--- src/rtl/disp_frame_seq.sv ---
// Frame sequencer for the display pipeline: runs enabled draw stages in index order,
// then requests a buffer swap. Includes a per-stage watchdog and a completed-frame counter.
module disp_frame_seq #(
  parameter int NS = 4,
  parameter int TW = 16,
  parameter int FW = 16
) (
  input  logic          clkSYS,
  input  logic          n_reset,
  input  logic          run,
  input  logic          trigger,
  input  logic [NS-1:0] en_mask,
  input  logic [TW-1:0] tmo,
  output logic [NS-1:0] start,
  input  logic [NS-1:0] done,
  output logic          swap_start,
  input  logic          swap_done,
  output logic          busy,
  output logic [FW-1:0] frame_cnt,
  output logic          err,
  output logic [4:0]    err_stage,
  input  logic          clr_err
);
  localparam int SW = (NS > 1) ? $clog2(NS) : 1;
  localparam logic [4:0] SWAP_ID = 5'd16;

  typedef enum logic [2:0] {
    S_IDLE   = 3'd0,
    S_LAUNCH = 3'd1,
    S_WAIT   = 3'd2,
    S_SWAPL  = 3'd3,
    S_SWAPW  = 3'd4
  } state_t;

  state_t        state_reg, state_next;
  logic [SW-1:0] stage_reg, stage_next;
  logic [NS-1:0] mask_reg, mask_next;
  logic [TW-1:0] wd_reg, wd_next;
  logic [FW-1:0] frame_reg;
  logic          frame_inc;
  logic          err_reg;
  logic [4:0]    err_stage_reg;
  logic [NS-1:0] start_reg, start_next;
  logic          swap_reg, swap_next;

  logic [NS-1:0] above_mask;
  logic          first_hit, above_hit;
  logic [SW-1:0] first_idx, above_idx;

  logic in_wait, in_swapw, got_done, wd_on, wd_expire, advance;

  // Enabled stages strictly above the current one; disabled stages are skipped in zero cycles.
  genvar gi;
  generate
    for (gi = 0; gi < NS; gi = gi + 1) begin : g_above
      assign above_mask[gi] = mask_reg[gi] && (SW'(gi) > stage_reg);
    end
  endgenerate

  always_comb begin
    first_hit = 1'b0;
    first_idx = '0;
    above_hit = 1'b0;
    above_idx = '0;
    for (int i = NS - 1; i >= 0; i--) begin
      if (en_mask[i]) begin
        first_hit = 1'b1;
        first_idx = SW'(i);
      end
      if (above_mask[i]) begin
        above_hit = 1'b1;
        above_idx = SW'(i);
      end
    end
  end

  assign in_wait   = (state_reg == S_WAIT);
  assign in_swapw  = (state_reg == S_SWAPW);
  assign got_done  = (in_wait && done[stage_reg]) || (in_swapw && swap_done);
  assign wd_on     = (in_wait || in_swapw) && (tmo != '0);
  // A done in the expiry cycle wins, so the stage completes without an error.
  assign wd_expire = wd_on && (wd_reg == (tmo - TW'(1))) && !got_done;
  assign advance   = got_done || wd_expire;

  always_ff @(posedge clkSYS or negedge n_reset) begin
    if (!n_reset) begin
      state_reg     <= S_IDLE;
      stage_reg     <= '0;
      mask_reg      <= '0;
      wd_reg        <= '0;
      frame_reg     <= '0;
      err_reg       <= 1'b0;
      err_stage_reg <= '0;
      start_reg     <= '0;
      swap_reg      <= 1'b0;
    end else begin
      state_reg <= state_next;
      stage_reg <= stage_next;
      mask_reg  <= mask_next;
      wd_reg    <= wd_next;
      start_reg <= start_next;
      swap_reg  <= swap_next;
      if (frame_inc) begin
        frame_reg <= frame_reg + FW'(1);
      end
      if (clr_err) begin
        err_reg       <= 1'b0;
        err_stage_reg <= '0;
      end else if (wd_expire) begin
        err_reg <= 1'b1;
        if (!err_reg) begin
          err_stage_reg <= in_swapw ? SWAP_ID : 5'(stage_reg);
        end
      end
    end
  end

  always_comb begin
    state_next = state_reg;
    stage_next = stage_reg;
    mask_next  = mask_reg;
    frame_inc  = 1'b0;
    wd_next    = wd_reg;

    if ((state_reg == S_LAUNCH) || (state_reg == S_SWAPL)) begin
      wd_next = '0;
    end else if (wd_on && (wd_reg != '1)) begin
      wd_next = wd_reg + TW'(1);
    end

    case (state_reg)
      S_IDLE: begin
        if (run || trigger) begin
          mask_next = en_mask;
          if (first_hit) begin
            state_next = S_LAUNCH;
            stage_next = first_idx;
          end else begin
            state_next = S_SWAPL;
          end
        end
      end
      S_LAUNCH: state_next = S_WAIT;
      S_WAIT: begin
        if (advance) begin
          if (above_hit) begin
            state_next = S_LAUNCH;
            stage_next = above_idx;
          end else begin
            state_next = S_SWAPL;
          end
        end
      end
      S_SWAPL: state_next = S_SWAPW;
      S_SWAPW: begin
        if (advance) begin
          frame_inc = 1'b1;
          // Continuous mode chains straight into the next frame with no idle gap.
          if (run) begin
            mask_next = en_mask;
            if (first_hit) begin
              state_next = S_LAUNCH;
              stage_next = first_idx;
            end else begin
              state_next = S_SWAPL;
            end
          end else begin
            state_next = S_IDLE;
          end
        end
      end
      default: state_next = S_IDLE;
    endcase
  end

  always_comb begin
    start_next = '0;
    if (state_next == S_LAUNCH) begin
      start_next[stage_next] = 1'b1;
    end
    swap_next = (state_next == S_SWAPL);
  end

  assign start      = start_reg;
  assign swap_start = swap_reg;
  assign busy       = (state_reg != S_IDLE);
  assign frame_cnt  = frame_reg;
  assign err        = err_reg;
  assign err_stage  = err_stage_reg;

endmodule
--- config.mk ---
export PLATFORM = ihp-sg13g2
export DESIGN_NAME = disp_frame_seq
export DESIGN_NICKNAME = d
export VERILOG_FILES = /design/src/rtl/disp_frame_seq.sv
export SDC_FILE = /design/constraint.sdc
export NUM_CORES = 1
export LEC_CHECK = 0
export BUFFER_PORTS_ARGS = -buffer_cell sg13g2_buf_1
export CELL_PAD_IN_SITES_DETAIL_PLACEMENT = 1
export CELL_PAD_IN_SITES_GLOBAL_PLACEMENT = 2
export CORE_MARGIN = 22
export CORE_UTILIZATION = 40
export DETAILED_ROUTE_END_ITERATION = 12
export HOLD_SLACK_MARGIN = 0.15
export PLACE_DENSITY_LB_ADDON = 0.1
export RECOVER_POWER = 100
export SLEW_MARGIN = 40
export SYNTH_ARGS = -nofsm -noshare
export SYNTH_HDL_FRONTEND = slang
export SYNTH_SLANG_ARGS = --single-unit
--- constraint.sdc ---
create_clock -name clkSYS -period 6 [get_ports clkSYS]
set_clock_uncertainty 0.05 [all_clocks]
set_input_delay 1.2 -clock clkSYS [delete_from_list [all_inputs] [get_ports clkSYS]]
set_output_delay 1.2 -clock clkSYS [all_outputs]
set_load 0.05 [all_outputs]
; ---- Word level (Yosys, flattened, before mapping)
; Index checks and enable logic that the tools add are counted.
; W data, S select, Z words.
[op_classes]
add_sub_neg = 3
mux = 47
eq_ne = 12
order_cmp = 6
reduce_logical = 24
[op_table]
columns = operator, count
row1 = $add A16 B1 Y16 const B, 2
row2 = $mux W16, 2
row3 = $mux W2, 15
row4 = $mux W5, 4
row5 = $eq A16 B16 Y1, 1
row6 = $mux W4, 4
row7 = $ne A16 B16 Y1 const B, 1
row8 = $reduce_bool A16 Y1, 1
row9 = $sub A16 B1 Y16 const B, 1
row10 = $pmux W3 S5, 1
row11 = $mux W1, 13
row12 = $mux W3, 4
row13 = $logic_and A1 B1 Y1, 10
row14 = $eq A3 B2 Y1 const B, 3
row15 = $pmux W4 S2, 1
row16 = $eq A3 B1 Y1 const B, 2
row17 = $lt A2 B3 Y1 const B, 2
row18 = $ne A2 B2 Y1 const B, 3
row19 = $pmux W2 S3, 1
row20 = $reduce_bool A2 Y1, 3
row21 = $logic_or A1 B1 Y1, 5
row22 = $gt A2 B2 Y1 const A, 2
row23 = $reduce_and A4 Y1, 1
row24 = $eq A3 B3 Y1 const B, 1
row25 = 9 further kinds, 9
[totals]
word_cells = 101
in_bits = 30
regBits = 52
out_inout_bits = 28

; ---- Longest topological paths before layout
; Gate-level depths: netlist (run 1).
[depth]
ltp_word = 14
depth_mapped = 11

; ---- Worst setup path after synthesis (run 1)
; Ideal clock, no wire load.
[synth_path]
kind = input -> register
from = in tmo[1]
to = reg frame_reg[3] (netlist: frame_cnt[3])
setup_slack_ps = 3090
setup_time_ps = 130
arrival_time_ps = 2730
cell_stages = 11
required_ps = 5820
path_cell_list = or3_1 buf_4 or4_1 or4_1 a221oi_1 and4_2 a21oi_2 nor3_2 buf_8 nand3_1 xnor2_1
[synth_via]
elab_chain_cells = 7
[synth_lines]
columns = element, line
row1 = start: declaration, 13  ; input logic [TW-1:0] tmo,
row2 = $sub A16 B1 Y16 or $reduce_bool A16 Y1 (tied branches), "82, 80"
row3 = $eq A16 B16 Y1 or $logic_and A1 B1 Y1 (tied branches), "82, 80"
row4 = $logic_and A1 B1 Y1 * (2 in series), 82  ; assign wd_expire = wd_on && (wd_reg == (tmo - TW'(1))) && !got_done;
row5 = $logic_or A1 B1 Y1 *, 83  ; assign advance = got_done || wd_expire;
row6 = $mux W1 *, 156  ; if (advance) begin
row7 = $mux W1 *, 131  ; case (state_reg)
row8 = end signal: assignment, 104  ; frame_reg <= frame_reg + FW'(1);
row9 = end: declaration, 39  ; logic [FW-1:0] frame_reg;
; Every way passes the cells marked *; elsewhere a longest branch is shown, timed or not.
; A chain may end at the register's enable or synchronous reset.

; ---- Final worst setup path (run 1)
[layout_path]
from = in tmo[5]
to = reg frame_reg[4] (netlist: frame_cnt[4])
; Same word-level chain as after synthesis.

==> results of run 1 <==
metal layers:
layer   wire, um  vias to the layer above
Metal1         -                     1345
Metal2      6550                     1174
Metal3      4890                       18
Metal4        39                        0
Metal5         0                        -
stage by stage:
step                      cells  total power, W  setup slack, ps
after floorplan             335        0.000783             3090
after global placement      395        0.000865             2780
after detailed placement    395        0.000870             2730
after CTS                   411         0.00101             2990
after global routing        411         0.00105             2560
final                       411        0.000991             2770
critical path, delay by kind of cell:
family | cells | cell delay, ps
simple gates | 5 | 1260
compound gates | 3 | 410
buf+inv | 2 | 340
xor+xnor | 1 | 110
layout by cell type, fill, tap and decap left out, types with 4 or more instances in the layout:
master and n:
inv_1 25, and4_1 5, xnor2_1 28, nand3_1 22, mux2_1 7, nor3_1 16, a22oi_1 6, buf_4 9
nor4_1 6, nor2_1 35, and2_1 11, nand2_1 21, and3_1 4, or4_1 4, nor2b_1 8, nand4_1 13
o21ai_1 16, a21oi_1 18, buf_1 70, xor2_1 13, dfrbpq_1 49, nand2b_1 6
where the power goes:
part	internal, W	switching [W]
sequential	0.000520	0.0000324
combinational	0.000106	0.000194
clock	0.0000589	0.0000782
layout make-up:
cell class	count	area, um2	share of cell area
multi-input cells	254	2680	0.455
flip-flops and latches	49	2400	0.408
repair buffers	70	508	0.0864
clock buffers	9	131	0.0222
inverters	20	112	0.0191
clock inverters	7	38.1	0.00648
tie cells	2	14.5	0.00247
cells by family after synthesis:
group,synth area share
AOI/OAI and AO/OA,0.0824
and+or+nand+nor,0.279
xor gates and xnor gates,0.111
buffers and inverters,0.0421
muxes,0.0346
other,0.00136
DFF,0.449
worst paths after layout:
| check | start | depth (start not counted) | slack (ps) | endpoint |
|---|---|---|---|---|
| worst max-delay path | tmo[5] | 11 | 2770 | frame_cnt[4]$_DFFE_PN0P_ |
| worst min-delay path | frame_cnt[15]$_DFFE_PN0P_ | 1 | 230 | frame_cnt[15]$_DFFE_PN0P_ |
| worst max register to register | state_reg[1]$_DFF_PN0_ | 12 | 3740 | start[2]$_DFF_PN0_ |
| worst min register to register | frame_cnt[15]$_DFFE_PN0P_ | 1 | 230 | frame_cnt[15]$_DFFE_PN0P_ |
| max in group asynchronous | n_reset | 4 | 4060 | wd_reg[6]$_DFFE_PN0P_ |
| min in group asynchronous | n_reset | 1 | 1100 | frame_cnt[8]$_DFFE_PN0P_ |
==> impl_metrics.toml, run 1 <==
[grt]
grt_remaining_overflow = 0
number_of_global_route_vias_before_repair = 2732
groute.usage.overall = 0.0628
grt_use_metal3 = 0.0945
grt_pass1_wl_mm = 18.4
metal4_usage = 0
grt_max_degree = 9
gr-usage-metal2 = 0.165
global_route.peak_usage_layer = "Metal2"
number_of_antenna_violations_at_the_first_check_in_global_routing = 0

[cells_and_area]
layout_cell_share_with_drive_strength_beyond_1 = 0.0292
design.final.nets = 436
design_area_um2 = 5880
layout.core_utilization = 0.450
fillCellCount = 937
insertedDiodeCount = 0
area_delta_synth_final_pct = 10.0

[placed_design]
placed_area_um2 = 5750
numPortBuffers = 55
gp_routability_congestion = 0.508
hpwl_after_detailed_placement_mm = 9.23

[floorplanning]
die_width_um = 160
core_region_area_um2 = 13100
design.portCount = 58
initial_core_util = 0.409
die_h_um = 160
taps = 0
rows = 30
die-area_um2 = 25500

[clock_network]
num_clock_sinks = 49
cts-root-to-sink-buffers = 2
hold_buffers = 0
cts.repair.resized = 0
clock_latency_ps = 240
cts_post_setup_buffers_inserted = 0
tritoncts.num_buffers = 9
cts_tree = "built"
clock_tree.root_cell = "buf_4"
clk_pin_slew_worst_paths_ps = 50
htreeDepth = 3

[timing]
finalCritPeriodShare = 0.538
measured_slew_at_the_worst_slew_check_pin_ps = 409
max-slew-margin-rel = 0.837
timing.final.crit_period_ps = 3230
grt_setup_unrepaired = "false"
report.final.hold_viol_count = 0
finalHoldWorstSlack_ps = 232
final-max-slew-violation-count = 0
achievable-frequency_mhz = 310
setup-violations-final = 0
setup_total_negative_slack_ps = 0
drv_fanout = 0

[logic_synthesis]
synth_top_cells_by_area = "dfrbpq_1 (45%), xnor2_1 (7.6%), nor2_1 (4.8%), nand3_1 (3.7%), xor2_1 (3.5%)"
synth_sequential_area_ratio = 0.449
yosys.area.top_type_share = 0.449
ys_ff_latch = 49
synth.lib_cells_used.distinct = 37
synth_warnings = 1
yosys.cell_count.top_type = "dfrbpq_1"
syn_avg_cell_area_um2 = 16.0
post_synth_inst_count = 334
synth_common_cells = "dfrbpq_1 (49), nor2_1 (35), xnor2_1 (28)"
netlist.top_cell.by_area = "dfrbpq_1"
syn_area_um2 = 5350
synthFlopType = "dfrbpq_1"

[routing]
ant_nets = 0
vias_per_cell = 6.17
detailedRoute.firstPassIterationCount = 4
routed_wirelength_mm = 11.5
route.detailed.wl_per_inst_um = 27.9
vias = 2537
detailedRoute.firstIterationViolations = 116
detail_route.drc_violations = 0

[worst_setup_path]
worst_path_cell_trace = "buf_1, nor3_1, a21oi_1, or4_1, a221oi_1, and4_1, a21oi_1, nor3_1, buf_1, nand4_1, xnor2_1"
crit_path_start_kind = "input pin"
worst_ep_arrival_time_ps = 3300
crit_required_ps = 6080
crit_type = "in -> reg"
max_stage_delay_ps = 370
critPathSlowestCell = "nor3_1"
maximum_fanout_along_the_worst_path = 7
timing.critical_path.to_type = "register"

[pwr]
irDropWorstVdd_v = 0.00222
cellLeakagePower_nw = 430
power_density_nw_per_um2 = 168

[job]
drv_cap = 0

[run_status]
status = "completed"

[min_path]
hold_path_class = "reg -> reg"
Note: power is estimated with default switching activity, not from simulation.
==> run 2, diff against run 1 <==
CORE_UTILIZATION = 37   (was 40)
clock period = 3.25 ns   (was 6 ns; I/O delays follow)
==> run 2 against run 1 <==
Sequential power up 85%. Clock power up 88%. Combinational power up 82%. Register-to-register slack worse by 2700 ps. Cell count unchanged. Via count down 0.59%. Hold slack about the same. Largest power group unchanged.
==> impl_metrics.toml, run 2 (synthesis gave the netlist of run 1 again) <==
[run_status]
status = "completed"

[worst_setup_path]
crit_path_start_kind = "input pin"
setup.reg_to_reg.worst_slack_ps = 1090
crit_type = "in -> reg"
crit_required_ps = 3310
maximum_fanout_along_the_worst_path = 7
reg2reg_depth = 11
r2r_start = "state_reg[1]$_DFF_PN0_"
max_stage_delay_ps = 290
critPathSlowestCell = "nor3_1"
startpoint = "tmo[0]"
timing.critical_path.to_type = "register"
worst_path_cell_trace = "buf_1, or3_1, or4_1, or4_1, a221oi_1, and4_1, a21oi_1, nor3_1, buf_1, nand3_1, xnor2_1"
worst_ep_arrival_time_ps = 2660
critPathCapture = "frame_cnt[7]$_DFFE_PN0P_"
r2r_end = "frame_cnt[7]$_DFFE_PN0P_"

[placed_design]
hpwl_after_detailed_placement_mm = 9.00
numPortBuffers = 55
gp_routability_congestion = 0.492
detailedPlace.worstSlack_ps = 568

[clock_network]
clock_latency_ps = 230
cts_post_setup_buffers_inserted = 0
cts_tree = "built"
tritoncts.num_buffers = 9
cts.repair.resized = 0
num_clock_sinks = 49
htreeDepth = 3
clock_tree.root_cell = "buf_4"
hold_buffers = 0
cts-root-to-sink-buffers = 2
clk_pin_slew_worst_paths_ps = 50

[floorplanning]
taps = 0
design.portCount = 58
die-area_um2 = 27000
initial_core_util = 0.380
die_h_um = 164
die_width_um = 164
rows = 31
core_region_area_um2 = 14100

[grt]
number_of_antenna_violations_at_the_first_check_in_global_routing = 0
groute.usage.overall = 0.0584
grt_pass1_wl_mm = 18.0
number_of_global_route_vias_before_repair = 2795
grt_max_degree = 9
grt_remaining_overflow = 0

[routing]
ant_nets = 0
routed_wirelength_mm = 11.1
vias_per_cell = 6.14
vias = 2522
route.detailed.wl_per_inst_um = 27.0
detail_route.drc_violations = 0
detailedRoute.firstPassIterationCount = 4
detailedRoute.firstIterationViolations = 136

[min_path]
hold_path_class = "reg -> reg"

[cells_and_area]
fillCellCount = 1017
layout_commonest_cell = "buf_1"
mostFrequentLayoutCells = "buf_1 (70), dfrbpq_1 (49), nor2_1 (35)"
layout_cell_share_with_drive_strength_beyond_1 = 0.0292
layout.core_utilization = 0.419
design.final.nets = 436
insertedDiodeCount = 0
area_delta_synth_final_pct = 10.1

[timing]
finalCritPeriodShare = 0.799
measured_slew_at_the_worst_slew_check_pin_ps = 344
max-slew-margin-rel = 0.863
grt_setup_unrepaired = "false"
setup_total_negative_slack_ps = 0
final-max-slew-violation-count = 0
achievable-frequency_mhz = 385
setup-violations-final = 0
final.setup.worst_slack_ps = 652
report.final.hold_viol_count = 0
timing.final.crit_period_ps = 2600
drv_fanout = 0

[job]
drv_cap = 0

[pwr]
cellLeakagePower_nw = 491
power_density_nw_per_um2 = 310
irDropWorstVdd_v = 0.00362
run 2: cell types whose count changed in the layout (fill, tap and decap cells not counted):
cell | previous run | this run
inv_1 | 25 | 26
inv_2 | 2 | 1
nor3_1 | 16 | 15
nor3_2 | 0 | 1
run 2: how the worst min path moves through the flow:
stage,endpoint,start,cells past startpoint
6_report,frame_cnt[15]$_DFFE_PN0P_,frame_cnt[15]$_DFFE_PN0P_,1
5_1_grt,frame_cnt[7]$_DFFE_PN0P_,frame_cnt[7]$_DFFE_PN0P_,1
3_3_place_gp,frame_cnt[15]$_DFFE_PN0P_,frame_cnt[15]$_DFFE_PN0P_,1
4_1_cts,frame_cnt[15]$_DFFE_PN0P_,frame_cnt[15]$_DFFE_PN0P_,1
2_1_floorplan,wd_reg[8]$_DFFE_PN0P_,wd_reg[8]$_DFFE_PN0P_,2
3_5_place_dp,frame_cnt[15]$_DFFE_PN0P_,frame_cnt[15]$_DFFE_PN0P_,1
run 2: where the power goes:
group          switching, W  internal (W)
clock network      0.000148      0.000109
registers         0.0000598      0.000960
logic              0.000353      0.000196
total              0.000561       0.00126
run 2: stage by stage:
stage / hold WS (ps) / instance area (um2) / instances / total power [W]
after floorplan: 230 / 5350 / 335 / 0.00144
after global routing: 256 / 5890 / 411 / 0.00194
final: 232 / 5890 / 411 / 0.00183
after detailed placement: 222 / 5750 / 395 / 0.00160
after CTS: 237 / 5920 / 411 / 0.00186
after global placement: 218 / 5750 / 395 / 0.00160
run 2: cell type report:
class | instances | area (um2) | area share
multi-input combinational | 254 | 2690 | 0.456
sequential | 49 | 2400 | 0.408
timing repair buffer | 70 | 508 | 0.0863
clock buffer | 9 | 131 | 0.0222
inverter | 20 | 111 | 0.0188
clock inverter | 7 | 38.1 | 0.00647
tie | 2 | 14.5 | 0.00247
run 2: routing by layer:
metal / track usage / wire, um / vias to the layer above
Metal5: 0 / 0 / -
Metal4: 0 / 32 / 0
Metal3: 0.0947 / 5070 / 9
Metal2: 0.145 / 5990 / 1167
Metal1: - / - / 1346
run 2: critical path, delay by kind of cell:
kind                   cells  cell delay [ps]
AO/OA/AOI/OAI              2              270
XOR/XNOR                   1              100
AND/OR/NAND/NOR            6             1300
buffers and inverters      2              330
==> run 3, diff against run 2 <==
clock period = 2.7 ns   (was 3.25 ns; I/O delays follow)
==> run 3 against run 2 <==
Utilization increased by 0.23 points. First-iteration DRC count decreased by 45%. Worst setup slack got worse by 420 ps. Sequential power increased by 21%. Final area increased by 0.55%. Combinational power increased by 24%. Non-clock buffer count increased by 3. Via count decreased by 0.99%. Critical endpoint is now start[2]$_DFF_PN0_. Total power increased by 21%.
==> impl_metrics.toml, run 3 (synthesis gave the netlist of run 1 again) <==
[worst_setup_path]
worst_ep_arrival_time_ps = 2510
crit_required_ps = 2740
r2r_end = "start[2]$_DFF_PN0_"
r2r_start = "state_reg[1]$_DFF_PN0_"
timing.critical_path.to_type = "register"
crit_path_start_kind = "input pin"
setup.reg_to_reg.worst_slack_ps = 570
maximum_fanout_along_the_worst_path = 6
crit_type = "in -> reg"
reg2reg_depth = 12

[run_status]
status = "completed"

[cells_and_area]
multiInputGateArea_um2 = 2690
insertedDiodeCount = 0
area_delta_synth_final_pct = 10.7
seq_cell_area_um2 = 2400
design.final.nets = 439
layout_cell_share_with_drive_strength_beyond_1 = 0.0362
mostFrequentLayoutCells = "buf_1 (73), dfrbpq_1 (49), nor2_1 (35)"
fillCellCount = 1011
layout_commonest_cell = "buf_1"

[timing]
final-max-slew-violation-count = 0
timing.final.crit_period_ps = 2470
finalCritPeriodShare = 0.913
grt_setup_unrepaired = "false"
drv_fanout = 0
max-slew-margin-rel = 0.879
report.final.hold_viol_count = 0
achievable-frequency_mhz = 406
setup_total_negative_slack_ps = 0
setup-violations-final = 0
measured_slew_at_the_worst_slew_check_pin_ps = 304

[clock_network]
cts_post_setup_buffers_inserted = 0
cts.repair.resized = 0
hold_buffers = 0
num_clock_sinks = 49
clk_pin_slew_worst_paths_ps = 50
cts-root-to-sink-buffers = 2
htreeDepth = 3
clock_tree.root_cell = "buf_4"
tritoncts.num_buffers = 9
cts_tree = "built"
clock_latency_ps = 230

[pwr]
power_w = 0.00221
cellLeakagePower_nw = 490
irDropWorstVdd_v = 0.00445
power_density_nw_per_um2 = 373

[routing]
route.detailed.wl_per_inst_um = 27.6
ant_nets = 0
detailedRoute.firstPassIterationCount = 4
detail_route.drc_violations = 0
vias = 2497
detailedRoute.firstIterationViolations = 75
vias_per_cell = 6.03
routed_wirelength_mm = 11.4

[min_path]
hold_path.startpoint = "frame_cnt[15]$_DFFE_PN0P_"
destination_of_the_worst_hold_path = "frame_cnt[15]$_DFFE_PN0P_"
hold_path_class = "reg -> reg"
min_path_cells = 1

[grt]
number_of_global_route_vias_before_repair = 2828
groute.usage.overall = 0.0603
number_of_antenna_violations_at_the_first_check_in_global_routing = 0
grt_remaining_overflow = 0
grt_pass1_wl_mm = 18.5
grt_max_degree = 9

[floorplanning]
initial_core_util = 0.380
die-area_um2 = 27000
die_h_um = 164
design.portCount = 58
taps = 0
rows = 31
die_width_um = 164
core_region_area_um2 = 14100

[placed_design]
gp_routability_congestion = 0.489
hpwl_after_detailed_placement_mm = 9.39
numPortBuffers = 55

[job]
drv_cap = 0
[run 3: changes by cell type in the layout (fill, tap and decap cells not counted), sizes merged]
cell,before,now
buf,79,82
[run 3: report_power, final]
group | internal, W | switching (W) | total [W]
Clock | 0.000131 | 0.000168 | 0.000299
Sequential | 0.00116 | 0.0000718 | 0.00123
Combinational | 0.000240 | 0.000439 | 0.000679
Total | 0.00153 | 0.000679 | 0.00221
[run 3: area by class of cell]
type	instances	share of cell area
Multi-Input combinational cell	254	0.455
Sequential cell	49	0.405
Timing Repair Buffer	73	0.0895
Clock buffer	9	0.0221
Inverter	20	0.0190
Clock inverter	7	0.00644
Tie cell	2	0.00245
[run 3: worst max path at each step]
stage / start / endpoint / slack, ps / cells after the start
after floorplan: tmo[1] / frame_cnt[3]$_DFFE_PN0P_ / 450 / 11
after global routing: tmo[0] / start[2]$_DFF_PN0_ / 120 / 12
after CTS: tmo[0] / start[2]$_DFF_PN0_ / 340 / 12
after detailed placement: tmo[0] / start[2]$_DFF_PN0_ / 90 / 12
after global placement: tmo[0] / start[2]$_DFF_PN0_ / 170 / 12
final: tmo[0] / start[2]$_DFF_PN0_ / 230 / 12
[run 3: worst max-delay path: stages]
cell and delay [ps]:
buf_1 100, or3_1 230, or4_1 230, or4_1 220
a221oi_1 160, and4_2 240, a21oi_1 140, buf_1 170
mux2_1 150, a21oi_1 140, inv_2 60, nor3_1 120
[run 3: metal layers]
layer | up-vias | routed length [um] | GRT usage
Metal5 | - | 0 | 0
Metal4 | 0 | 4 | 0
Metal3 | 2 | 4950 | 0.0934
Metal2 | 1143 | 6490 | 0.155
Metal1 | 1352 | - | -
[run 3: metrics by stage]
stage	cells	utilization	setup WS [ps]	hold WS (ps)	instance area, um2
final	414	0.421	234	240	5920
after global routing	414	0.421	116	260	5920
after CTS	414	0.423	341	241	5940
after detailed placement	398	0.411	90.6	226	5780
after global placement	398	0.411	171	220	5780
after floorplan	335	-	450	230	5350
